This design was run with modified .lib files in place of the original ASAP7 PDK's. Gate delays, capacitances and power were changed (see the excerpt below), so these are not the results of the original ASAP7. The PDK's .lef, .gds and wire RC files are unchanged.

===== src/rtl/pipelined_cla_pkg.sv =====
// Shared defaults and configuration helpers for the pipelined carry-lookahead adder.
package pipelined_cla_pkg;

    localparam int unsigned DefWidth  = 64;
    localparam int unsigned DefStages = 4;
    localparam int unsigned DefGroup  = 4;

    function automatic int unsigned slice_width(input int unsigned width,
                                                input int unsigned stages);
        return width / stages;
    endfunction

    function automatic bit cfg_ok(input int unsigned width, input int unsigned stages,
                                  input int unsigned group);
        return (stages != 0) && (group != 0) && (width % stages == 0) &&
               ((width / stages) % group == 0);
    endfunction

endpackage


===== src/rtl/pipelined_cla_adder_cla_slice.sv =====
// Combinational carry-lookahead adder for one slice: bit g/p, group G/P,
// and a fully expanded lookahead network across groups.
module cla_slice #(
    parameter int unsigned SLICE = 16,
    parameter int unsigned GROUP = 4
) (
    input  logic [SLICE-1:0] a,
    input  logic [SLICE-1:0] b,
    input  logic             ci,
    output logic [SLICE-1:0] s,
    output logic             co,
    output logic             c_msb
);

    localparam int unsigned NumGroups = SLICE / GROUP;

    logic [SLICE-1:0]     g;
    logic [SLICE-1:0]     p;
    logic [NumGroups-1:0] grp_g;
    logic [NumGroups-1:0] grp_p;
    logic [NumGroups:0]   grp_c;
    logic [SLICE:0]       c;

    assign g = a & b;
    assign p = a ^ b;

    always_comb begin
        grp_g = '0;
        grp_p = '1;
        for (int j = 0; j < NumGroups; j++) begin
            for (int i = 0; i < GROUP; i++) begin
                grp_g[j] = g[j*GROUP+i] | (p[j*GROUP+i] & grp_g[j]);
                grp_p[j] = grp_p[j] & p[j*GROUP+i];
            end
        end
    end

    // Each group carry is a flat sum of products, independent of lower group carries.
    always_comb begin
        logic term;
        term     = 1'b0;
        grp_c    = '0;
        grp_c[0] = ci;
        for (int j = 0; j < NumGroups; j++) begin
            term = ci;
            for (int m = 0; m <= j; m++) term = term & grp_p[m];
            grp_c[j+1] = term;
            for (int k = 0; k <= j; k++) begin
                term = grp_g[k];
                for (int m = k + 1; m <= j; m++) term = term & grp_p[m];
                grp_c[j+1] = grp_c[j+1] | term;
            end
        end
    end

    always_comb begin
        c = '0;
        for (int j = 0; j < NumGroups; j++) begin
            c[j*GROUP] = grp_c[j];
            for (int i = 0; i < GROUP - 1; i++) begin
                c[j*GROUP+i+1] = g[j*GROUP+i] | (p[j*GROUP+i] & c[j*GROUP+i]);
            end
        end
        c[SLICE] = grp_c[NumGroups];
    end

    assign s     = p ^ c[SLICE-1:0];
    assign co    = c[SLICE];
    assign c_msb = c[SLICE-1];

endmodule


===== src/rtl/pipelined_cla_adder.sv =====
// Streaming adder/subtractor: one CLA slice per pipeline stage, carry registered
// between stages, global stall driven by the output handshake.
module pipelined_cla_adder
    import pipelined_cla_pkg::*;
#(
    parameter int unsigned WIDTH  = DefWidth,
    parameter int unsigned STAGES = DefStages,
    parameter int unsigned GROUP  = DefGroup
) (
    input  logic             clk,
    input  logic             rst,
    input  logic             in_valid,
    output logic             in_ready,
    input  logic [WIDTH-1:0] a,
    input  logic [WIDTH-1:0] b,
    input  logic             cin,
    input  logic             sub,
    output logic             out_valid,
    input  logic             out_ready,
    output logic [WIDTH-1:0] sum,
    output logic             cout,
    output logic             ovf,
    output logic             zero
);

    localparam int unsigned SLICE = slice_width(WIDTH, STAGES);

    if (!cfg_ok(WIDTH, STAGES, GROUP)) begin : g_cfg_check
        $error("pipelined_cla_adder: WIDTH/STAGES/GROUP do not divide evenly");
    end

    logic             advance;
    logic [WIDTH-1:0] b_eff;
    logic             cin_eff;

    assign advance  = out_ready || !out_valid;
    assign in_ready = advance;
    assign b_eff    = sub ? ~b : b;
    assign cin_eff  = sub | cin;

    for (genvar k = 0; k < STAGES; k++) begin : g_stage
        logic             src_valid;
        logic             src_ci;
        logic [WIDTH-1:0] src_a;
        logic [WIDTH-1:0] src_b;
        logic [WIDTH-1:0] src_sum;

        logic             valid_q, valid_d;
        logic             carry_q, carry_d;
        logic [WIDTH-1:0] sum_q, sum_d;
        logic [WIDTH-1:0] opa_q, opa_d;
        logic [WIDTH-1:0] opb_q, opb_d;

        logic [SLICE-1:0] slice_s;
        logic             slice_co;
        logic             slice_cmsb;

        if (k == 0) begin : g_first
            assign src_valid = in_valid;
            assign src_ci    = cin_eff;
            assign src_a     = a;
            assign src_b     = b_eff;
            assign src_sum   = '0;
        end else begin : g_next
            assign src_valid = g_stage[k-1].valid_q;
            assign src_ci    = g_stage[k-1].carry_q;
            assign src_a     = g_stage[k-1].opa_q;
            assign src_b     = g_stage[k-1].opb_q;
            assign src_sum   = g_stage[k-1].sum_q;
        end

        cla_slice #(
            .SLICE(SLICE),
            .GROUP(GROUP)
        ) u_slice (
            .a    (src_a[k*SLICE +: SLICE]),
            .b    (src_b[k*SLICE +: SLICE]),
            .ci   (src_ci),
            .s    (slice_s),
            .co   (slice_co),
            .c_msb(slice_cmsb)
        );

        // Data registers only load on a real beat; bubbles just clear valid.
        always_comb begin
            valid_d = valid_q;
            carry_d = carry_q;
            sum_d   = sum_q;
            opa_d   = opa_q;
            opb_d   = opb_q;
            if (advance) begin
                valid_d = src_valid;
                if (src_valid) begin
                    sum_d                   = src_sum;
                    sum_d[k*SLICE +: SLICE] = slice_s;
                    carry_d                 = slice_co;
                    opa_d                   = src_a;
                    opb_d                   = src_b;
                end
            end
        end

        always_ff @(posedge clk or posedge rst) begin
            if (rst) begin
                valid_q <= 1'b0;
                carry_q <= 1'b0;
                sum_q   <= '0;
                opa_q   <= '0;
                opb_q   <= '0;
            end else begin
                valid_q <= valid_d;
                carry_q <= carry_d;
                sum_q   <= sum_d;
                opa_q   <= opa_d;
                opb_q   <= opb_d;
            end
        end
    end

    logic ovf_q, ovf_d;
    logic zero_q, zero_d;

    always_comb begin
        ovf_d  = ovf_q;
        zero_d = zero_q;
        if (advance && g_stage[STAGES-1].src_valid) begin
            ovf_d  = g_stage[STAGES-1].slice_co ^ g_stage[STAGES-1].slice_cmsb;
            zero_d = (g_stage[STAGES-1].sum_d == '0);
        end
    end

    always_ff @(posedge clk or posedge rst) begin
        if (rst) begin
            ovf_q  <= 1'b0;
            zero_q <= 1'b0;
        end else begin
            ovf_q  <= ovf_d;
            zero_q <= zero_d;
        end
    end

    assign out_valid = g_stage[STAGES-1].valid_q;
    assign sum       = g_stage[STAGES-1].sum_q;
    assign cout      = g_stage[STAGES-1].carry_q;
    assign ovf       = ovf_q;
    assign zero      = zero_q;

endmodule

===== config.mk =====
export PLATFORM = asap7
export DESIGN_NAME = pipelined_cla_adder
export DESIGN_NICKNAME = d
export VERILOG_FILES = /design/src/rtl/pipelined_cla_pkg.sv /design/src/rtl/pipelined_cla_adder_cla_slice.sv /design/src/rtl/pipelined_cla_adder.sv
export SDC_FILE = /design/constraint.sdc
export NUM_CORES = 1
export LEC_CHECK = 0
export BC_NLDM_LIB_FILES = /design/modified/asap7sc7p5t_AO_RVT_FF_nldm_211120.lib /design/modified/asap7sc7p5t_INVBUF_RVT_FF_nldm_220122.lib /design/modified/asap7sc7p5t_OA_RVT_FF_nldm_211120.lib /design/modified/asap7sc7p5t_SIMPLE_RVT_FF_nldm_211120.lib /design/modified/asap7sc7p5t_SEQ_RVT_FF_nldm_220123.lib
export BUFFER_PORTS_ARGS = -buffer_cell BUFx3_ASAP7_75t_R
export CAP_MARGIN = 20
export CORE_AREA = 1 1 26.8 27
export CORNER = BC
export CTS_CLUSTER_DIAMETER = 8
export DETAILED_ROUTE_END_ITERATION = 8
export DIE_AREA = 0 0 27.8 28
export GPL_ROUTABILITY_DRIVEN = 1
export GPL_TIMING_DRIVEN = 0
export SLEW_MARGIN = 20
export SYNTH_ARGS = -nofsm -noshare
export SYNTH_HDL_FRONTEND = slang
export SYNTH_SLANG_ARGS = --single-unit

===== constraint.sdc =====
# times in ps, capacitances in fF
create_clock -name clk -period 1225 [get_ports clk]
set_clock_uncertainty 15 [all_clocks]
set_input_delay 245 -clock clk [delete_from_list [all_inputs] [get_ports clk]]
set_output_delay 245 -clock clk [all_outputs]
set_load 3 [all_outputs]

===== asap7_excerpts/config.mk =====
# Some lines of asap7/config.mk
# The design's config.mk overrides what is set with ?=.
export DONT_USE_CELLS          = *x1p*_ASAP7* *xp*_ASAP7*
export DONT_USE_CELLS          += SDF* ICG*
export IO_PLACER_H             ?= M4
export IO_PLACER_V             ?= M5
export MIN_ROUTING_LAYER       ?= M2
export MIN_CLK_ROUTING_LAYER   ?= M4
export MAX_ROUTING_LAYER       ?= M7

===== asap7_excerpts/tech.lef =====
# Some lines of asap7/lef/asap7_tech_1x_201209.lef
LAYER M2
  TYPE ROUTING ;
  DIRECTION HORIZONTAL ;
  WIDTH 0.018 ;
  PITCH 0.045 0.036 ;
END M2
LAYER M3
  TYPE ROUTING ;
  DIRECTION VERTICAL ;
  PITCH 0.036 ;
  WIDTH 0.018 ;
END M3
LAYER M4
  TYPE ROUTING ;
  DIRECTION HORIZONTAL ;
  PITCH 0.048 ;
  WIDTH 0.024 ;
END M4
LAYER M5
  TYPE ROUTING ;
  DIRECTION VERTICAL ;
  PITCH 0.048 ;
  WIDTH 0.024 ;
END M5
LAYER M6
  TYPE ROUTING ;
  DIRECTION HORIZONTAL ;
  PITCH 0.064 ;
  WIDTH 0.032 ;
END M6
LAYER M7
  TYPE ROUTING ;
  DIRECTION VERTICAL ;
  PITCH 0.064 ;
  WIDTH 0.032 ;
  TYPE ROUTING ;
  DIRECTION VERTICAL ;
END M7
# Some lines of asap7/lef/asap7sc7p5t_28_R_1x_220121a.lef
SITE asap7sc7p5t
  CLASS CORE ;
  SIZE 0.054 BY 0.270 ;
END asap7sc7p5t

===== asap7_excerpts/setRC.tcl =====
# Some lines of asap7/setRC.tcl
# kohm/um and fF/um, for estimates until the routed wires are extracted.
set_layer_rc -layer M2 -resistance 4.62311E-02 -capacitance 1.84542E-01
set_layer_rc -layer M3 -resistance 3.63251E-02 -capacitance 1.53955E-01
set_layer_rc -layer M4 -resistance 2.03083E-02 -capacitance 1.89434E-01
set_layer_rc -layer M5 -resistance 1.93005E-02 -capacitance 1.71593E-01
set_layer_rc -layer M6 -resistance 1.18619E-02 -capacitance 1.76146E-01
set_layer_rc -layer M7 -resistance 1.25311E-02 -capacitance 1.47030E-01
set_wire_rc -signal -resistance 3.23151E-02 -capacitance 1.73323E-01
set_wire_rc -clock -resistance 5.13971E-02 -capacitance 1.44549E-01

===== asap7_excerpts/modified/cells.lib =====
/* Modified .lib (not the original ASAP7 values) */
/* Excerpt of the modified library that the flow read. Cells: for some kinds of gate, the type with
   the most total area after synthesis of run 1. Some cells of the worst setup path after synthesis
   of run 1 are included. Some of that path's arcs have their delay table, with only the index
   points near the path's slews and loads. The other tables are samples, cut to their first index
   points. Units and nominal conditions, the same in each file, are given once. Other cells,
   attributes and tables are omitted. */
/* /design/modified/asap7sc7p5t_AO_RVT_FF_nldm_211120.lib (modified) */
library (asap7sc7p5t_AO_RVT_FF_nldm_211120) {
  delay_model : table_lookup;
  capacitive_load_unit (1,ff);
  leakage_power_unit : "1pW";
  time_unit : "1ps";
  voltage_unit : "1V";
  input_threshold_pct_fall : 50;
  input_threshold_pct_rise : 50;
  nom_voltage : 0.77;
  output_threshold_pct_fall : 50;
  output_threshold_pct_rise : 50;
  slew_lower_threshold_pct_fall : 10;
  slew_lower_threshold_pct_rise : 10;
  slew_upper_threshold_pct_fall : 90;
  slew_upper_threshold_pct_rise : 90;
  lu_table_template (delay_template_7x7_x1) {
    variable_1 : input_net_transition;
    variable_2 : total_output_net_capacitance;
  }
  power_lut_template (power_template_7x7_x1) {
    variable_1 : input_transition_time;
    variable_2 : total_output_net_capacitance;
  }
  cell (AOI21x1_ASAP7_75t_R) {
    area : 0.11664;
    leakage_power () {
      value : 73.5213;
    }
    pin (Y) {
      direction : output;
      function : "(!A1 * !B) + (!A2 * !B)";
      timing () {
        related_pin : "A1";
        timing_sense : negative_unate;
        timing_type : combinational;
        cell_rise (delay_template_7x7_x1) {
          index_1 ("5, 10, 20");
          index_2 ("0.36, 0.72");
          values ( \
            "6.44559, 7.56472", \
            "7.46102, 8.70515", \
            "8.85029, 10.2828" \
          );
        }
      }
      internal_power () {
        related_pin : "B";
        when : "(!A1 * !A2)";
        rise_power (power_template_7x7_x1) {
          index_1 ("5, 10");
          index_2 ("0.36, 0.72");
          values ( \
            "0.237104, 0.240595", \
            "0.233114, 0.235051" \
          );
        }
      }
    }
    pin (A1) {
      direction : input;
      capacitance : 1.2026;
      rise_capacitance : 1.18658;
      fall_capacitance : 1.2026;
    }
    pin (A2) {
      direction : input;
      capacitance : 1.05708;
      rise_capacitance : 1.05617;
      fall_capacitance : 1.05708;
    }
    pin (B) {
      direction : input;
      capacitance : 1.20437;
      rise_capacitance : 1.20437;
      fall_capacitance : 1.20196;
    }
  }
}
/* /design/modified/asap7sc7p5t_INVBUF_RVT_FF_nldm_220122.lib (modified) */
library (asap7sc7p5t_INVBUF_RVT_FF_nldm_211120) {
  lu_table_template (delay_template_7x7_x1) {
    variable_1 : input_net_transition;
    variable_2 : total_output_net_capacitance;
  }
  cell (BUFx2_ASAP7_75t_R) {
    area : 0.0729;
    leakage_power () {
      value : 52.1872;
    }
    pin (Y) {
      direction : output;
      function : "A";
      timing () {
        related_pin : "A";
        timing_sense : positive_unate;
        timing_type : combinational;
        cell_rise (delay_template_7x7_x1) {
          index_1 ("5, 10, 20");
          index_2 ("2.88, 5.76, 11.52, 23.04");
          values ( \
            "13.7827, 17.5147, 24.5763, 38.4582", \
            "15.1805, 18.9148, 25.9751, 39.8533", \
            "17.6542, 21.379, 28.4383, 42.3263" \
          );
        }
        cell_fall (delay_template_7x7_x1) {
          index_1 ("20, 40");
          index_2 ("5.76, 11.52");
          values ( \
            "21.9932, 28.2701", \
            "26.5551, 32.9144" \
          );
        }
      }
    }
    pin (A) {
      direction : input;
      capacitance : 0.461634;
      rise_capacitance : 0.461634;
      fall_capacitance : 0.461365;
    }
  }
  cell (INVx1_ASAP7_75t_R) {
    area : 0.04374;
    leakage_power () {
      value : 14.6773;
    }
    pin (Y) {
      direction : output;
      function : "!A";
      timing () {
        related_pin : "A";
        timing_sense : negative_unate;
        timing_type : combinational;
        cell_rise (delay_template_7x7_x1) {
          index_1 ("5, 10, 20");
          index_2 ("1.44, 2.88");
          values ( \
            "5.11599, 7.87579", \
            "6.31614, 9.0635", \
            "8.31931, 11.5735" \
          );
        }
      }
    }
    pin (A) {
      direction : input;
      capacitance : 0.567484;
      rise_capacitance : 0.567453;
      fall_capacitance : 0.567484;
    }
  }
}
/* /design/modified/asap7sc7p5t_OA_RVT_FF_nldm_211120.lib (modified) */
library (asap7sc7p5t_OA_RVT_FF_nldm_211120) {
  lu_table_template (delay_template_7x7_x1) {
    variable_1 : input_net_transition;
    variable_2 : total_output_net_capacitance;
  }
  power_lut_template (power_template_7x7_x1) {
    variable_1 : input_transition_time;
    variable_2 : total_output_net_capacitance;
  }
  cell (OA21x2_ASAP7_75t_R) {
    area : 0.10206;
    leakage_power () {
      value : 49.7251;
    }
    pin (Y) {
      direction : output;
      function : "(A1 * B) + (A2 * B)";
      timing () {
        related_pin : "A1";
        timing_sense : positive_unate;
        timing_type : combinational;
        cell_rise (delay_template_7x7_x1) {
          index_1 ("5, 10, 20");
          index_2 ("1.44, 2.88, 5.76");
          values ( \
            "14.0443, 16.3166, 20.209", \
            "15.3566, 17.6295, 21.5188", \
            "17.8726, 20.1221, 24.0035" \
          );
        }
      }
      internal_power () {
        related_pin : "B";
        when : "(!A1 * A2)";
        rise_power (power_template_7x7_x1) {
          index_1 ("5, 10");
          index_2 ("1.44, 2.88");
          values ( \
            "0.207834, 0.217452", \
            "0.202186, 0.211166" \
          );
        }
      }
    }
    pin (A1) {
      direction : input;
      capacitance : 0.562705;
      rise_capacitance : 0.555209;
      fall_capacitance : 0.562705;
    }
    pin (A2) {
      direction : input;
      capacitance : 0.590126;
      rise_capacitance : 0.590126;
      fall_capacitance : 0.590063;
    }
    pin (B) {
      direction : input;
      capacitance : 0.579052;
      rise_capacitance : 0.579052;
      fall_capacitance : 0.572619;
    }
  }
}
/* /design/modified/asap7sc7p5t_SIMPLE_RVT_FF_nldm_211120.lib (modified) */
library (asap7sc7p5t_SIMPLE_RVT_FF_nldm_250407) {
  lu_table_template (delay_template_7x7) {
    variable_1 : input_net_transition;
    variable_2 : total_output_net_capacitance;
  }
  cell (AND2x2_ASAP7_75t_R) {
    area : 0.08748;
    cell_leakage_power : 40.2114;
    leakage_power () {
      value : 40.2114;
    }
    pin (Y) {
      direction : output;
      function : "(A * B)";
      timing () {
        related_pin : "A";
        timing_sense : positive_unate;
        timing_type : combinational;
        cell_rise (delay_template_7x7) {
          index_1 ("5, 10, 20");
          index_2 ("1.44, 2.88");
          values ( \
            "10.7017, 12.5341", \
            "11.416, 13.2467", \
            "12.6908, 14.5312" \
          );
        }
      }
    }
    pin (A) {
      direction : input;
      capacitance : 0.435456;
      rise_capacitance : 0.435456;
      fall_capacitance : 0.426762;
    }
    pin (B) {
      direction : input;
      capacitance : 0.444298;
      rise_capacitance : 0.443627;
      fall_capacitance : 0.444298;
    }
  }
  cell (FAx1_ASAP7_75t_R) {
    area : 0.20412;
    cell_leakage_power : 104.71;
    leakage_power () {
      value : 104.71;
    }
    pin (CON) {
      direction : output;
      function : "(!A * !B) + (!A * !CI) + (!B * !CI)";
      timing () {
        related_pin : "A";
        timing_sense : negative_unate;
        timing_type : combinational;
        cell_rise (delay_template_7x7) {
          index_1 ("5, 10, 20");
          index_2 ("0.72, 1.44, 2.88");
          values ( \
            "11.0964, 14.0825, 19.9891", \
            "12.1663, 15.1625, 21.0866", \
            "14.1235, 17.1195, 23.0585" \
          );
        }
      }
    }
    pin (SN) {
      direction : output;
      function : "(A * B * !CI) + (A * !B * CI) + (!A * B * CI) + (!A * !B * !CI)";
    }
    pin (A) {
      direction : input;
      capacitance : 2.12501;
      rise_capacitance : 2.12501;
      fall_capacitance : 2.12306;
    }
    pin (B) {
      direction : input;
      capacitance : 2.33166;
      rise_capacitance : 2.32826;
      fall_capacitance : 2.33166;
    }
    pin (CI) {
      direction : input;
      capacitance : 1.71734;
      rise_capacitance : 1.715;
      fall_capacitance : 1.71734;
    }
  }
  cell (NAND2x1_ASAP7_75t_R) {
    area : 0.08748;
    cell_leakage_power : 43.8137;
    leakage_power () {
      value : 43.8137;
    }
    pin (Y) {
      direction : output;
      function : "(!A) + (!B)";
      timing () {
        related_pin : "A";
        timing_sense : negative_unate;
        timing_type : combinational;
        cell_rise (delay_template_7x7) {
          index_1 ("5, 10, 20");
          index_2 ("0.72, 1.44, 2.88");
          values ( \
            "6.2815, 7.90333, 11.0559", \
            "7.60912, 9.24064, 12.4147", \
            "9.95838, 11.8996, 15.1988" \
          );
        }
      }
    }
    pin (A) {
      direction : input;
      capacitance : 0.766076;
      rise_capacitance : 0.766076;
      fall_capacitance : 0.74217;
    }
    pin (B) {
      direction : input;
      capacitance : 0.76719;
      rise_capacitance : 0.766047;
      fall_capacitance : 0.76719;
    }
  }
  cell (NOR2x1_ASAP7_75t_R) {
    area : 0.08748;
    cell_leakage_power : 31.6523;
    leakage_power () {
      value : 31.6523;
    }
    pin (Y) {
      direction : output;
      function : "(!A * !B)";
      timing () {
        related_pin : "B";
        timing_sense : negative_unate;
        timing_type : combinational;
        cell_fall (delay_template_7x7) {
          index_1 ("5, 10, 20");
          index_2 ("1.44, 2.88, 5.76, 11.52");
          values ( \
            "6.82918, 9.9549, 16.0369, 28.068", \
            "8.16509, 11.3213, 17.4419, 29.5039", \
            "10.2839, 14.0493, 20.2602, 32.3655" \
          );
        }
      }
    }
    pin (A) {
      direction : input;
      capacitance : 0.936918;
      rise_capacitance : 0.905365;
      fall_capacitance : 0.936918;
    }
    pin (B) {
      direction : input;
      capacitance : 0.949603;
      rise_capacitance : 0.949603;
      fall_capacitance : 0.947918;
    }
  }
  cell (OR2x2_ASAP7_75t_R) {
    area : 0.08748;
    cell_leakage_power : 69.4194;
    leakage_power () {
      value : 69.4194;
    }
    pin (Y) {
      direction : output;
      function : "(A) + (B)";
      timing () {
        related_pin : "A";
        timing_sense : positive_unate;
        timing_type : combinational;
        cell_rise (delay_template_7x7) {
          index_1 ("5, 10");
          index_2 ("1.44, 2.88, 5.76");
          values ( \
            "12.5697, 14.6423, 18.2962", \
            "13.9431, 16.0104, 19.671" \
          );
        }
      }
    }
    pin (A) {
      direction : input;
      capacitance : 0.442072;
      rise_capacitance : 0.432363;
      fall_capacitance : 0.442072;
    }
    pin (B) {
      direction : input;
      capacitance : 0.440472;
      rise_capacitance : 0.440472;
      fall_capacitance : 0.440033;
    }
  }
  cell (TIEHIx1_ASAP7_75t_R) {
    area : 0.04374;
    cell_leakage_power : 0.380532;
    leakage_power () {
      value : 0.380532;
    }
    pin (H) {
      direction : output;
      function : "1";
    }
  }
  cell (XOR2x2_ASAP7_75t_R) {
    area : 0.16038;
    cell_leakage_power : 127.753;
    leakage_power () {
      value : 127.753;
    }
    pin (Y) {
      direction : output;
      function : "(A * !B) + (!A * B)";
      timing () {
        related_pin : "A";
        timing_sense : non_unate;
        timing_type : combinational;
        cell_rise (delay_template_7x7) {
          index_1 ("5, 10");
          index_2 ("1.44, 2.88");
          values ( \
            "17.6032, 19.5733", \
            "18.7214, 20.6946" \
          );
        }
      }
    }
    pin (A) {
      direction : input;
      capacitance : 1.03566;
      rise_capacitance : 0.955468;
      fall_capacitance : 1.03566;
    }
    pin (B) {
      direction : input;
      capacitance : 1.12501;
      rise_capacitance : 1.12501;
      fall_capacitance : 1.11821;
    }
  }
}
/* /design/modified/asap7sc7p5t_SEQ_RVT_FF_nldm_220123.lib (modified) */
library (asap7sc7p5t_SEQ_RVT_FF_nldm_220123) {
  lu_table_template (delay_template_7x7) {
    variable_1 : input_net_transition;
    variable_2 : total_output_net_capacitance;
  }
  power_lut_template (passive_power_template_7x1) {
    variable_1 : input_transition_time;
  }
  cell (DFFASRHQNx1_ASAP7_75t_R) {
    area : 0.37908;
    leakage_power () {
      value : 156.35;
    }
    pin (QN) {
      direction : output;
      function : "IQN";
      timing () {
        related_pin : "CLK";
        timing_sense : non_unate;
        timing_type : rising_edge;
        cell_rise (delay_template_7x7) {
          index_1 ("5, 10");
          index_2 ("0.72, 1.44");
          values ( \
            "32.8801, 36.0235", \
            "34.2285, 37.3809" \
          );
        }
      }
    }
    pin (CLK) {
      direction : input;
      capacitance : 0.382396;
      rise_capacitance : 0.382396;
      fall_capacitance : 0.382248;
      internal_power () {
        when : "(!D * !RESETN * !SETN * !QN)";
        rise_power (passive_power_template_7x1) {
          index_1 ("5, 10");
          values ( \
            "0.28767, 0.283508" \
          );
        }
      }
    }
    pin (D) {
      direction : input;
      capacitance : 0.473806;
      rise_capacitance : 0.473806;
      fall_capacitance : 0.471588;
    }
    pin (RESETN) {
      direction : input;
      capacitance : 0.610211;
      rise_capacitance : 0.610211;
      fall_capacitance : 0.60823;
    }
    pin (SETN) {
      direction : input;
      capacitance : 0.88499;
      rise_capacitance : 0.883204;
      fall_capacitance : 0.88499;
    }
    ff (IQN,IQNN) {
      clear : "!SETN";
      clocked_on : "CLK";
      next_state : "!D";
      preset : "!RESETN";
    }
  }
}

# results with the modified .lib
---- After elaboration in Yosys (flattened, before gate mapping) ----
Cells that the tools add are included.
word-level totals
  register bits after elaboration ......... 554
  input port bits ......................... 134
  output and inout bits ................... 69
  logic and storage cells ................. 366
operators by class
  mux-type cells .......................... 3
  bitwise operators ....................... 335
  reduce and logical (&&, ||, !) cells .... 8
operators with widths
  operator             number
  two-way mux 64 bit   3
  bitwise AND 1 bit    184
  bitwise OR 1 bit     137
  bitwise XOR 16 bit   8
  bitwise AND 16 bit   4
  zero test 64 bit     1
  inverter 64 bit      1
  AND reduction 2 bit  4
  logical AND 1 bit    1
  zero test 1 bit      1
  logical OR 1 bit     1
  bitwise XOR 1 bit    1

---- Depth between registers and ports, before layout ----
Gate-level depths: netlist of run 1.
  depth after elaboration ................. 22
  depth in mapped cells ................... 16

---- Cells and area by module ----
From an unflattened synthesis of run 1, not the netlist that was laid out.
unflattened totals
  cell total of the unflattened synthesis .. 1803
  area total of the unflattened synthesis .. 276.262 µm²
modules (own cells, without submodules)
  module               times used  cells an instance  area each (µm²)
  pipelined_cla_adder  1           1475               237.362
  cla_slice            4           82                 9.725

---- Least setup slack after synthesis of run 1 ----
No wires, ideal clock.
  kind .................................... input-to-output
  start point ............................. input out_ready
  end point ............................... output in_ready
  arrival time ............................ 310.0 ps
  data required time ...................... 965.0 ps
  setup slack ............................. 655.0 ps
  stages on the path ...................... 4
  path buffers ............................ 2
  cells stage by stage .................... NOR2x1 -> BUFx2 -> INVx1 -> BUFx2
between the ends
  cells in the longest elaborated chain, start to end .. 1
RTL lines
  item              RTL line                   source
  start, declared   pipelined_cla_adder.sv:19  input logic out_ready,
  logical OR 1 bit  pipelined_cla_adder.sv:36  assign advance = out_ready || !out_valid;
  end, declared     pipelined_cla_adder.sv:13  output logic in_ready,
Every way passes these cells.

---- Worst setup path after layout of run 1 ----
Ends and elaborated chain as after synthesis.

---- Use of the excerpt's cells after synthesis of run 1 ----
cells by type
  library cell                   number  area of all instances (µm²)
  DFFASRHQNx1                    362     137.227
  OA21x2                         204     20.820
  AOI21x1                        139     16.213
  NAND2x1                        184     16.096
  AND2x2                         158     13.822
  FAx1                           48      9.798
  XOR2x2                         61      9.783
  INVx1                          176     7.698
  BUFx2                          90      6.561
  OR2x2                          28      2.449
  NOR2x1                         14      1.225
  TIEHIx1                        1       0.044
  types not in the excerpt (30)  225     28.679
  all cells                      1690    270.415

---- Cell delays on the worst setup path before layout of run 1 ----
No wires, ideal clock.
launch
  kind .................................... input-to-output
  input arrival ........................... 245.0 ps
arcs
  library cell  pins    transitions   input transition (ps)  fanout  load capacitance (fF)  arc delay (ps)
  NOR2x1        B to Y  rise to fall  0.0                    4       3.40                   9.7
  BUFx2         A to Y  fall to fall  20.2                   10      6.00                   22.3
  INVx1         A to Y  fall to rise  16.4                   4       2.17                   9.2
  BUFx2         A to Y  rise to rise  12.1                   10      9.34                   23.8
end of the path
  arrival time ............................ 310.0 ps
  data required time ...................... 965.0 ps
  setup slack ............................. 655.0 ps

# results with the modified .lib
==> out/results.txt, run 1 <==
Worst Max-Slew Pin Slew -> 141 ps
Post-synthesis sequential area ratio -> 50.7%
Pleak -> 118 nW
Sw Share -> 38.8%
Type of the most critical hold path -> reg2reg
Vias in the first global route -> 16.1k
Final wirelength -> 6190 um
Synth Instances -> 1,690
Critical Path RT -> 965 ps
Switch Pwr -> 0.750 mW
Type of origin of the critical path -> primary input
Dpl cells -> 2,497
Crit-path max FO -> 10
Grt total ovfl -> 0
First DRT Iteration DRCs -> 397
Die H -> 28 um
Max-Cap Viols -> 0
CP max stage delay -> 25 ps
Setup CP Type -> in2out
Final setup violation count -> 0
Number of port buffers -> 200
Largest net degree at the start of global routing -> 76
Routed vias/inst -> 6.84
Final core occ -> 48.6%
Pint -> 1.18 mW
TritonCTS buffer count -> 26
Clock transition at path regs -> 12 ps
Yosys top cell by area -> DFFASRHQNx1
Final hold vios -> 0
Synth area leaders -> DFFASRHQNx1, OA21x2, AOI21x1
Routed WL per cell -> 2.43 um
Core Box Area -> 668 um^2
Htree depth -> 1
TritonRoute pass-1 iters -> 4
Global placement routability congestion -> 0.587
Setup Fix Bufs, Post-CTS -> 0
Post-synth ARST share -> 100%
RSZ-0062 raised after global routing -> no
Slew headroom -> 55.9%
I/O pin cnt -> 203
Final TNS setup -> 0 ps
Ratio of cells with drive above 1 in the final layout -> 38.9%
First-pass GRT wire length -> 9370 um
Max-slew violations -> 0
Post_cts resized -> 0
Die span in x -> 27.8 um
Crit end category -> output pin
Pre-CTS setup slack -> 615 ps
Nets -> 2,466
Initial Util -> 40.5%
# diodes -> 0
Power per cell area -> 5960 nW/um^2
Final setup margin -> 611 ps
Clk Tree Root Cell -> BUFx8
Fmax -> 1630 MHz
Post-synth top area share -> 50.7%
Post-DP HPWL -> 4910 um
Via Count -> 17.4k
Gr usage total -> 9.53%
CTS Hold Bufs -> 0
Yosys warns -> 1
Worst-skew pair later-pin latency -> 63 ps
Status -> finished, final reports clean
Seq pwr share -> 40.2%
Slowest CP cell -> BUFx2
Unique cell type count in the Yosys netlist -> 42
Combinational power share -> 41.9%
DRT antenna net count -> 0
Count leader, synth -> DFFASRHQNx1
Post-route insts no fill -> 2,545
Critical-path cell list -> BUFx3 > NOR2x1 > BUFx2 > INVx1 > BUFx2 > BUFx3
DRC -> 0
Clock buffer depth -> 3
Clk sink count -> 362
Layout area overhead -> 19.9%
CTS tree -> built
R2R setup slack -> 856 ps
Tmin final -> 614 ps
Seq cells post-synth -> 362
Peak supply drop -> 2.05 mV
Most instantiated cells after synthesis -> DFFASRHQNx1, OA21x2, NAND2x1, INVx1, AND2x2
WP data arrival -> 354 ps
Row cnt -> 96
Post-synth top flop -> DFFASRHQNx1
Clock network power share -> 17.9%
Fin crit share -> 50.1%
Mapped Area -> 270 um^2
Synthesized area per cell -> 0.160 um^2
Die Area -> 778 um^2
==> flip-flops by register name (all words and copies together) (netlist names), 3 cells and up <==
signal / cells
g_stage.carry_q: 3
g_stage.opa_q: 96
g_stage.opb_q: 96
g_stage.sum_q: 96
g_stage.valid_q: 3
sum: 64
==> cells by family (layout without fill, tap and decap cells) <==
logic type | after synthesis | in the layout | share of synthesized area [%]
compound gates | 439 | 439 | 18.0
simple gates | 438 | 438 | 14.6
flops | 362 | 362 | 50.7
buf+inv | 269 | 522 | 5.45
xor+xnor | 110 | 110 | 6.53
fa+ha+maj | 71 | 71 | 4.74
other cells | 1 | 362 | 0.0162
==> critical path, delay by kind of cell <==
kind / cells / cell delay (ps)
buf+inv: 5 / 88
simple gates: 1 / 16
==> power by group through the flow <==
stage	sequential (mW)	combinational, mW	clock, mW
floorplan	0.762	0.644	0
global placement	0.795	0.803	0
detailed placement	0.785	0.813	0
CTS	0.778	0.814	0.349
global route	0.789	0.854	0.362
finish	0.777	0.810	0.346
==> metrics by stage <==
step | power (mW) | hold slack [ps] | cell area (um^2)
3_3_place_gp | 1.60 | 19.7 | 311
6_report | 1.93 | 18.3 | 324
2_1_floorplan | 1.41 | 18.5 | 286
3_5_place_dp | 1.60 | 19.9 | 312
5_1_grt | 2.01 | 20.6 | 324
4_1_cts | 1.94 | 17.0 | 324
==> final timing paths <==
check,start,end,cells after the start
worst max-delay path,out_ready,in_ready,6
worst min-delay path,g_stage[0].opb_q[54],g_stage[1].opb_q[54],2
worst max register to register,g_stage[2].opb_q[54],zero,16
worst min register to register,g_stage[0].opb_q[54],g_stage[1].opb_q[54],2
max in group asynchronous,rst,g_stage[1].opb_q[36],5
min in group asynchronous,rst,g_stage[2].sum_q[0],2
==> layout by cell type (no fill, tap or decap), types with 15 or more instances in the layout <==
master,count
AND2x2,158
INVx1,175
FAx1,48
TIEHIx1,362
OA21x2,204
BUFx3,200
XNOR2x2,48
AND5x1,15
BUFx2,91
OR2x2,28
NAND2x1,184
DFFASRHQNx1,362
AOI21x1,139
BUFx16f,35
XOR2x2,61
AO21x1,38
MAJx2,23
==> final cells by class <==
type                            instances  area, um^2
Fill cell                            3459         343
Sequential cell                       362         137
Multi-Input combinational cell       1058         118
Timing Repair Buffer                  205        19.1
Tie cell                              362        15.8
Clock buffer                           35        10.4
Inverter                              177        7.80
Tap cell                              241        7.03
Buffer                                 92        6.97
Clock inverter                         13        1.46
==> layer usage <==
layer,share of wire (%),global-route usage [%],vias up,wire [um]
M1,-,-,6191,-
M7,0,0,-,0
M6,0,0,0,0
M4,8.9,1.94,141,550
M3,48,18.8,911,2980
M5,2.9,1.76,0,181
M2,40,24.4,10200,2480
No activity file was read; power rests on OpenSTA's default activity.
==> run 2, diff against run 1 <==
Settings changed: ABC_AREA set to 1, CORE_AREA 1 1 26.8 27 to 1 1 27.1 27.3, DIE_AREA 0 0 27.8 28 to 0 0 28.1 28.3.
Clock period 1225 ps to 490 ps, I/O delays scaled along.
# results with the modified .lib
==> out/results.txt, run 2 <==
Worst-skew pair later-pin latency -> 63 ps (about the same)
Seq pwr share -> 37.2% (-3.0 points)
Yosys warns -> 1 (unchanged)
Pleak -> 112 nW (-5.2%)
Fmax -> 3200 MHz
Synth Instances -> 1,884 (+11%)
I/O pin cnt -> 203 (unchanged)
Grt total ovfl -> 0 (unchanged)
Routed vias/inst -> 6.49 (-5.2%)
Combinational power share -> 47.7% (+5.8 points)
R2R depth -> 17 (+1)
Type of origin of the critical path -> primary input
DRC -> 0 (unchanged)
Routed WL per cell -> 2.29 um (-5.7%)
First DRT Iteration DRCs -> 380 (-4.3%)
Clock buffer depth -> 3 (unchanged)
Sw Share -> 42.5% (+3.7 points)
Number of port buffers -> 201 (+0.50%)
Count leader, synth -> DFFASRHQNx1
CTS Hold Bufs -> 0 (unchanged)
Htree depth -> 1 (unchanged)
Clk sink count -> 362 (unchanged)
CP max stage delay -> 25 ps (about the same)
Mapped Area -> 276 um^2 (+1.9%)
Fin crit share -> 63.8%
Final wirelength -> 6280 um (+1.5%)
# diodes -> 0 (unchanged)
Post-synthesis sequential area ratio -> 49.8% (-0.97 points)
Largest net degree at the start of global routing -> 123 (+62%)
Final hold vios -> 0 (unchanged)
R2R setup slack -> 192 ps (-665 ps)
Switch Pwr -> 2.26 mW (+200%)
Die H -> 28.3 um (+1.1%)
Largest regs -> g_stage.opa_q: 96 flops, g_stage.opb_q: 96 flops, g_stage.sum_q: 96 flops
Slowest CP cell -> BUFx2
Critical Path RT -> 377 ps (-588 ps)
Final instance area -> 329 um^2 (+1.4%)
Synthesized area per cell -> 0.146 um^2 (-8.6%)
Hold Path Cell Cnt -> 1 (-1)
Most instantiated cells after synthesis -> DFFASRHQNx1, INVx1, NAND2x1, AO21x1, NOR2x1
Clk Tree Root Cell -> BUFx8
Max-slew violations -> 0 (unchanged)
Pint -> 3.06 mW (+160%)
Core Box Area -> 682 um^2 (+2.1%)
WP data arrival -> 200 ps (-154 ps)
Critical-path cell list -> BUFx3 > INVx1 > NAND2x2 > BUFx2 > BUFx2 > BUFx3
Setup CP Type -> in2out
Final TNS setup -> 0 ps (unchanged)
CTS tree -> built
Status -> finished, final reports clean
Die span in x -> 28.1 um (+1.1%)
Gr usage total -> 9.41% (-0.12 points)
Yosys top cell by area -> DFFASRHQNx1
FILL cells -> 3,522 (+1.8%)
Post-synth top flop -> DFFASRHQNx1
DRT antenna net count -> 0 (unchanged)
Max-Cap Viols -> 0 (unchanged)
Vias in the first global route -> 16.3k (+1.5%)
Global placement routability congestion -> 0.606 (+3.3%)
RSZ-0062 raised after global routing -> no
Worst Max-Slew Pin Slew -> 252 ps (+111 ps)
Post_cts resized -> 0 (unchanged)
Clock transition at path regs -> 9 ps (-3 ps)
Commonest non-fill, non-tap cells in the layout -> DFFASRHQNx1, TIEHIx1, INVx1
Crit-path max FO -> 10 (unchanged)
Ratio of cells with drive above 1 in the final layout -> 25.4% (-14 points)
Row cnt -> 97 (+1.0%)
TritonCTS buffer count -> 26 (unchanged)
Crit end category -> output pin
TritonRoute pass-1 iters -> 4 (unchanged)
Seq cells post-synth -> 362 (unchanged)
Synth area leaders -> DFFASRHQNx1, NAND2x1, AO21x1
Unique cell type count in the Yosys netlist -> 35 (-17%)
Placed cell areas -> 317 um^2 (+1.5%)
Clock network power share -> 15.2% (-2.7 points)
Final setup violation count -> 0 (unchanged)
Layout area overhead -> 19.2%
Initial Util -> 40.4% (-0.061 points)
Post-synth ARST share -> 100% (unchanged)
Power per cell area -> 16,200 nW/um^2 (+170%)
Type of the most critical hold path -> reg2reg
Tmin final -> 313 ps
Via Count -> 17.8k (+2.0%)
Setup Fix Bufs, Post-CTS -> 0 (unchanged)
Nets -> 2,659 (+7.8%)
First-pass GRT wire length -> 9400 um (+0.40%)
Post-DP HPWL -> 5140 um (+4.6%)
Post-synth top area share -> 49.8% (-0.97 points)
Slew headroom -> 21.2% (-35 points)
Peak supply drop -> 4.71 mV (+130%)
Die Area -> 795 um^2 (+2.2%)
[run 2: cell types whose count changed after synthesis, moves of 31 or more]
cell,previous run,this run
AO21x1,38,197
INVx1,176,335
NOR2x1,14,165
AND2x2,158,26
AOI21x1,139,30
OA21x2,204,115
AND3x1,13,62
XOR2x2,61,98
OAI21x1,5,41
NAND2x1,184,216
XNOR2x2,48,17
[run 2: metrics by stage]
| stage | utilization (%) | power (mW) | std cells | hold slack (ps) | worst slack, ps |
|---|---|---|---|---|---|
| floorplan | - | 3.94 | 2245 | 14.3 | 146 |
| global placement | 46.4 | 4.51 | 2689 | 14.9 | 85.5 |
| detailed placement | 46.5 | 4.53 | 2692 | 15.0 | 134 |
| CTS | 48.2 | 5.33 | 2739 | 15.5 | 177 |
| global route | 48.2 | 5.52 | 2739 | 15.5 | 169 |
| finish | 48.2 | 5.31 | 2739 | 15.6 | 177 |
[run 2: power by group through the flow]
stage / Combinational, mW / Clock [mW] / Sequential, mW
after floorplan: 2.02 / 0 / 1.92
after global placement: 2.51 / 0 / 2.00
after detailed placement: 2.54 / 0 / 1.99
after CTS: 2.54 / 0.813 / 1.97
after global routing: 2.68 / 0.845 / 2.00
final: 2.53 / 0.805 / 1.98
[run 2: metal layers]
metal | part of all wire (%) | vias to the layer above | GRT usage (%) | routed length (um)
M7 | 0 | - | 0 | 0
M6 | 0 | 0 | 0 | 0
M5 | 1.9 | 0 | 1.34 | 121
M4 | 8.9 | 128 | 2.03 | 560
M3 | 49 | 965 | 19.2 | 3060
M2 | 40 | 10100 | 23.5 | 2540
M1 | - | 6536 | - | -
[run 2: worst max-delay path, delay by kind of cell]
kind	cells	cell delay, ps
and+or+nand+nor	1	14
buffers and inverters	5	79
[run 2: logic make-up after synthesis]
logic type                 count (synthesis)  share of synthesized area, %
buffers and inverters                    425                          7.93
AOI/OAI and AO/OA                        408                          14.8
xor gates and xnor gates                 115                          6.69
other                                      1                        0.0159
DFF                                      362                          49.8
adders and majority gates                 60                          4.13
and+or+nand+nor                          513                          16.7
[run 2: area by class of cell]
type                            count  area, um^2  area share (%)
Sequential cell                   362         137            41.8
Clock buffer                       33        9.36            2.85
Tap cell                          243        7.09            2.16
Buffer                             89        7.14            2.17
Tie cell                          362        15.8            4.82
Timing Repair Buffer              204        18.5            5.64
Multi-Input combinational cell   1096         117            35.5
Clock inverter                     14        2.16           0.657
Inverter                          336        14.8            4.49
[run 2: final timing paths]
| path | start | to |
|---|---|---|
| worst max-delay path | out_ready | in_ready |
| worst min-delay path | g_stage[2].valid_q | out_valid |
| worst max register to register | g_stage[2].opb_q[51] | zero |
| worst min register to register | g_stage[2].valid_q | out_valid |
| max in group asynchronous | rst | g_stage[0].opa_q[32] |
| min in group asynchronous | rst | sum[52] |
==> run 3, diff against run 2 <==
Settings changed: ABC_AREA 1 to 0, CORE_AREA 1 1 27.1 27.3 to 1 1 26.8 27, DIE_AREA 0 0 28.1 28.3 to 0 0 27.8 28.
Clock period 490 ps to 297 ps, I/O delays scaled along.
# results with the modified .lib
==> out/results.txt, run 3 (synthesis gave the netlist of run 1 again) <==
Die Area -> 778 um^2 (-2.1%)
Global placement routability congestion -> 0.599 (-1.2%)
Worst Max-Slew Pin Slew -> 279 ps (+26.8 ps)
Slew headroom -> 12.9% (-8.4 points)
Gr usage total -> 9.50% (+0.094 points)
CP max stage delay -> 41 ps (+16 ps)
Max-slew violations -> 0 (unchanged)
Clock buffer depth -> 3 (unchanged)
Type of the most critical hold path -> in2reg
Setup CP Type -> reg2reg
Seq pwr share -> 40.1% (+2.9 points)
Combinational power share -> 43.1% (-4.6 points)
Slowest CP cell -> DFFASRHQNx1
Post-route insts no fill -> 2,645 (-3.4%)
Pint -> 4.83 mW (+58%)
Commonest non-fill, non-tap cells in the layout -> DFFASRHQNx1, TIEHIx1, BUFx3
Clock network power share -> 16.9% (+1.7 points)
Largest net degree at the start of global routing -> 109 (-11%)
Register Area -> 137 um^2 (unchanged)
TritonCTS buffer count -> 27 (+3.8%)
RSZ-0062 raised after global routing -> yes
Tmin final -> 340 ps
First DRT Iteration DRCs -> 459 (+21%)
Grt total ovfl -> 0 (unchanged)
Htree depth -> 1 (unchanged)
TritonRoute pass-1 iters -> 4 (unchanged)
Fin crit share -> 115%
Max-Cap Viols -> 0 (unchanged)
Critical Path RT -> 329 ps (-48 ps)
Initial Util -> 40.5% (+0.061 points)
Largest regs -> g_stage.opa_q: 96 flops, g_stage.opb_q: 96 flops, g_stage.sum_q: 96 flops
Final setup margin -> -43.4 ps (-221 ps)
Dpl cells -> 2,495 (-7.3%)
Fmax -> 2940 MHz
Routed vias/inst -> 6.81 (+4.9%)
Hold Path Cell Cnt -> 3 (+2)
Hold EP -> g_stage[0].opa_q[57]
Clk Tree Root Cell -> BUFx8
Core Box Area -> 668 um^2 (-2.1%)
Switch Pwr -> 3.13 mW (+39%)
Most used cell, CP -> FAx1
Final setup violation count -> 1 (+1)
Clk sink count -> 362 (unchanged)
CP startpoint -> g_stage[2].opa_q[50]
CP bufs+invs -> 3 (-2)
Nets -> 2,566 (-3.5%)
Worst-skew pair later-pin latency -> 64 ps (about the same)
Pre-CTS setup slack -> -58.1 ps (-192 ps)
Violated checks -> setup timing
CTS tree -> built
Via Count -> 18.0k (+1.3%)
Ratio of cells with drive above 1 in the final layout -> 41.6% (+16 points)
I/O pin cnt -> 203 (unchanged)
Layout area overhead -> 22.8%
FF-to-FF End -> zero
Die H -> 28 um (-1.1%)
DRC -> 0 (unchanged)
Pleak -> 120 nW (+7.5%)
R2R depth -> 16 (-1)
Status -> complete, but fails checks
Reg2reg start -> g_stage[2].opa_q[50]
DRT antenna net count -> 0 (unchanged)
WP data arrival -> 372 ps (+172 ps)
Row cnt -> 96 (-1.0%)
Crit-path max FO -> 4 (-6)
Type of origin of the critical path -> register
Die span in x -> 27.8 um (-1.1%)
FILL cells -> 3,478 (-1.2%)
Worst min-delay path startpoint -> a[57]
Number of port buffers -> 200 (-0.50%)
Critical path's top delay family -> simple AND/OR/NAND/NOR gates
R2R setup slack -> -43 ps (-235 ps)
# diodes -> 0 (unchanged)
Final wirelength -> 6200 um (-1.3%)
Post-DP HPWL -> 4880 um (-5.1%)
Multi-input gate area -> 119 um^2 (+1.8%)
Crit end category -> register
Sw Share -> 39.3% (-3.1 points)
Vias in the first global route -> 16.4k (+0.77%)
Final hold vios -> 0 (unchanged)
Peak supply drop -> 7.78 mV (+65%)
Power per cell area -> 24,000 nW/um^2 (+48%)
Critical-path cell list -> AO22x1 > OA211x2 > OR3x1 > OA21x2 > AND2x4 > INVx3 > FAx1 > INVx1 > FAx1 > FAx1 > INVx1 > AND3x1 > AND5x1 > AND5x1 > AND4x1 > AO32x1
First-pass GRT wire length -> 9390 um (-0.14%)
Routed WL per cell -> 2.34 um (+2.2%)
Clock transition at path regs -> 10 ps (about the same)
Final Power -> 7.96 mW (+50%)
run 3: cell count changes in the layout (fill, tap and decap cells not counted), moves of 36 or more:
cell     before  now
BUFx2        78  175
AO21x1      197   38
AOI21x1      30  139
OA21x2      115  204
XOR2x2       98   61
NOR2x1      165   14
AND2x2       26  157
OAI21x1      41    5
AND3x1       62   13
INVx1       334  173
run 3: worst min-delay path, stage by stage:
cell	delay, ps
BUFx2	9
BUFx3	10
OA21x2	14
run 3: how the worst max path moves through the flow:
stage                                       to  slack [ps]  depth (start not counted)
final                                     zero         -43                         16
after global routing                      zero         -49                         16
after CTS                                 zero         -43                         16
after detailed placement                  zero         -58                         15
after global placement    g_stage[0].opa_q[41]         -69                          2
after floorplan                           zero         -29                         16
run 3: per-stage QoR:
stage                     hold slack (ps)  util, %  area, um^2  TNS (ps)
after CTS                          0.0107     49.5         330     -42.8
after global placement               19.7     46.6         311    -16901
final                                3.58     49.7         332     -43.4
after global routing              -0.0384     49.7         332     -49.2
after floorplan                      18.5        -         286     -51.0
after detailed placement             20.0     46.7         312      -126
run 3: layout make-up:
class | instances | area share (%)
clock inverters | 19 | 0.992
inverters | 177 | 2.38
multi-input cells | 1058 | 35.7
plain buffers | 92 | 2.13
flip-flops and latches | 362 | 41.3
tie cells | 362 | 4.77
repair buffers | 304 | 7.92
clock buffers | 30 | 2.65
well taps | 241 | 2.12
run 3: power groups by stage:
stage	registers (mW)	logic [mW]	clock network, mW
after floorplan	3.12	2.66	0
after global placement	3.25	3.32	0
after detailed placement	3.24	3.35	0
after CTS	3.19	3.43	1.35
after global routing	3.24	3.62	1.41
final	3.19	3.43	1.34
run 3: per-layer routing:
layer,up-vias,wire length [um],track usage (%)
M7,-,0,0
M6,0,0,0
M3,1064,2990,18.7
M4,157,538,1.70
M2,10400,2490,24.4
M5,0,181,1.87
M1,6389,-,-
run 3: what timing repair did:
action / CTS / global route
endpoints found under the hold margin: 95 / 13
hold buffers: 71 / 13
setup buffers: 13 / 3
endpoints found under the setup margin: 1 / 1
pin swaps: 2 / 16
gates resized for setup: 0 / 2
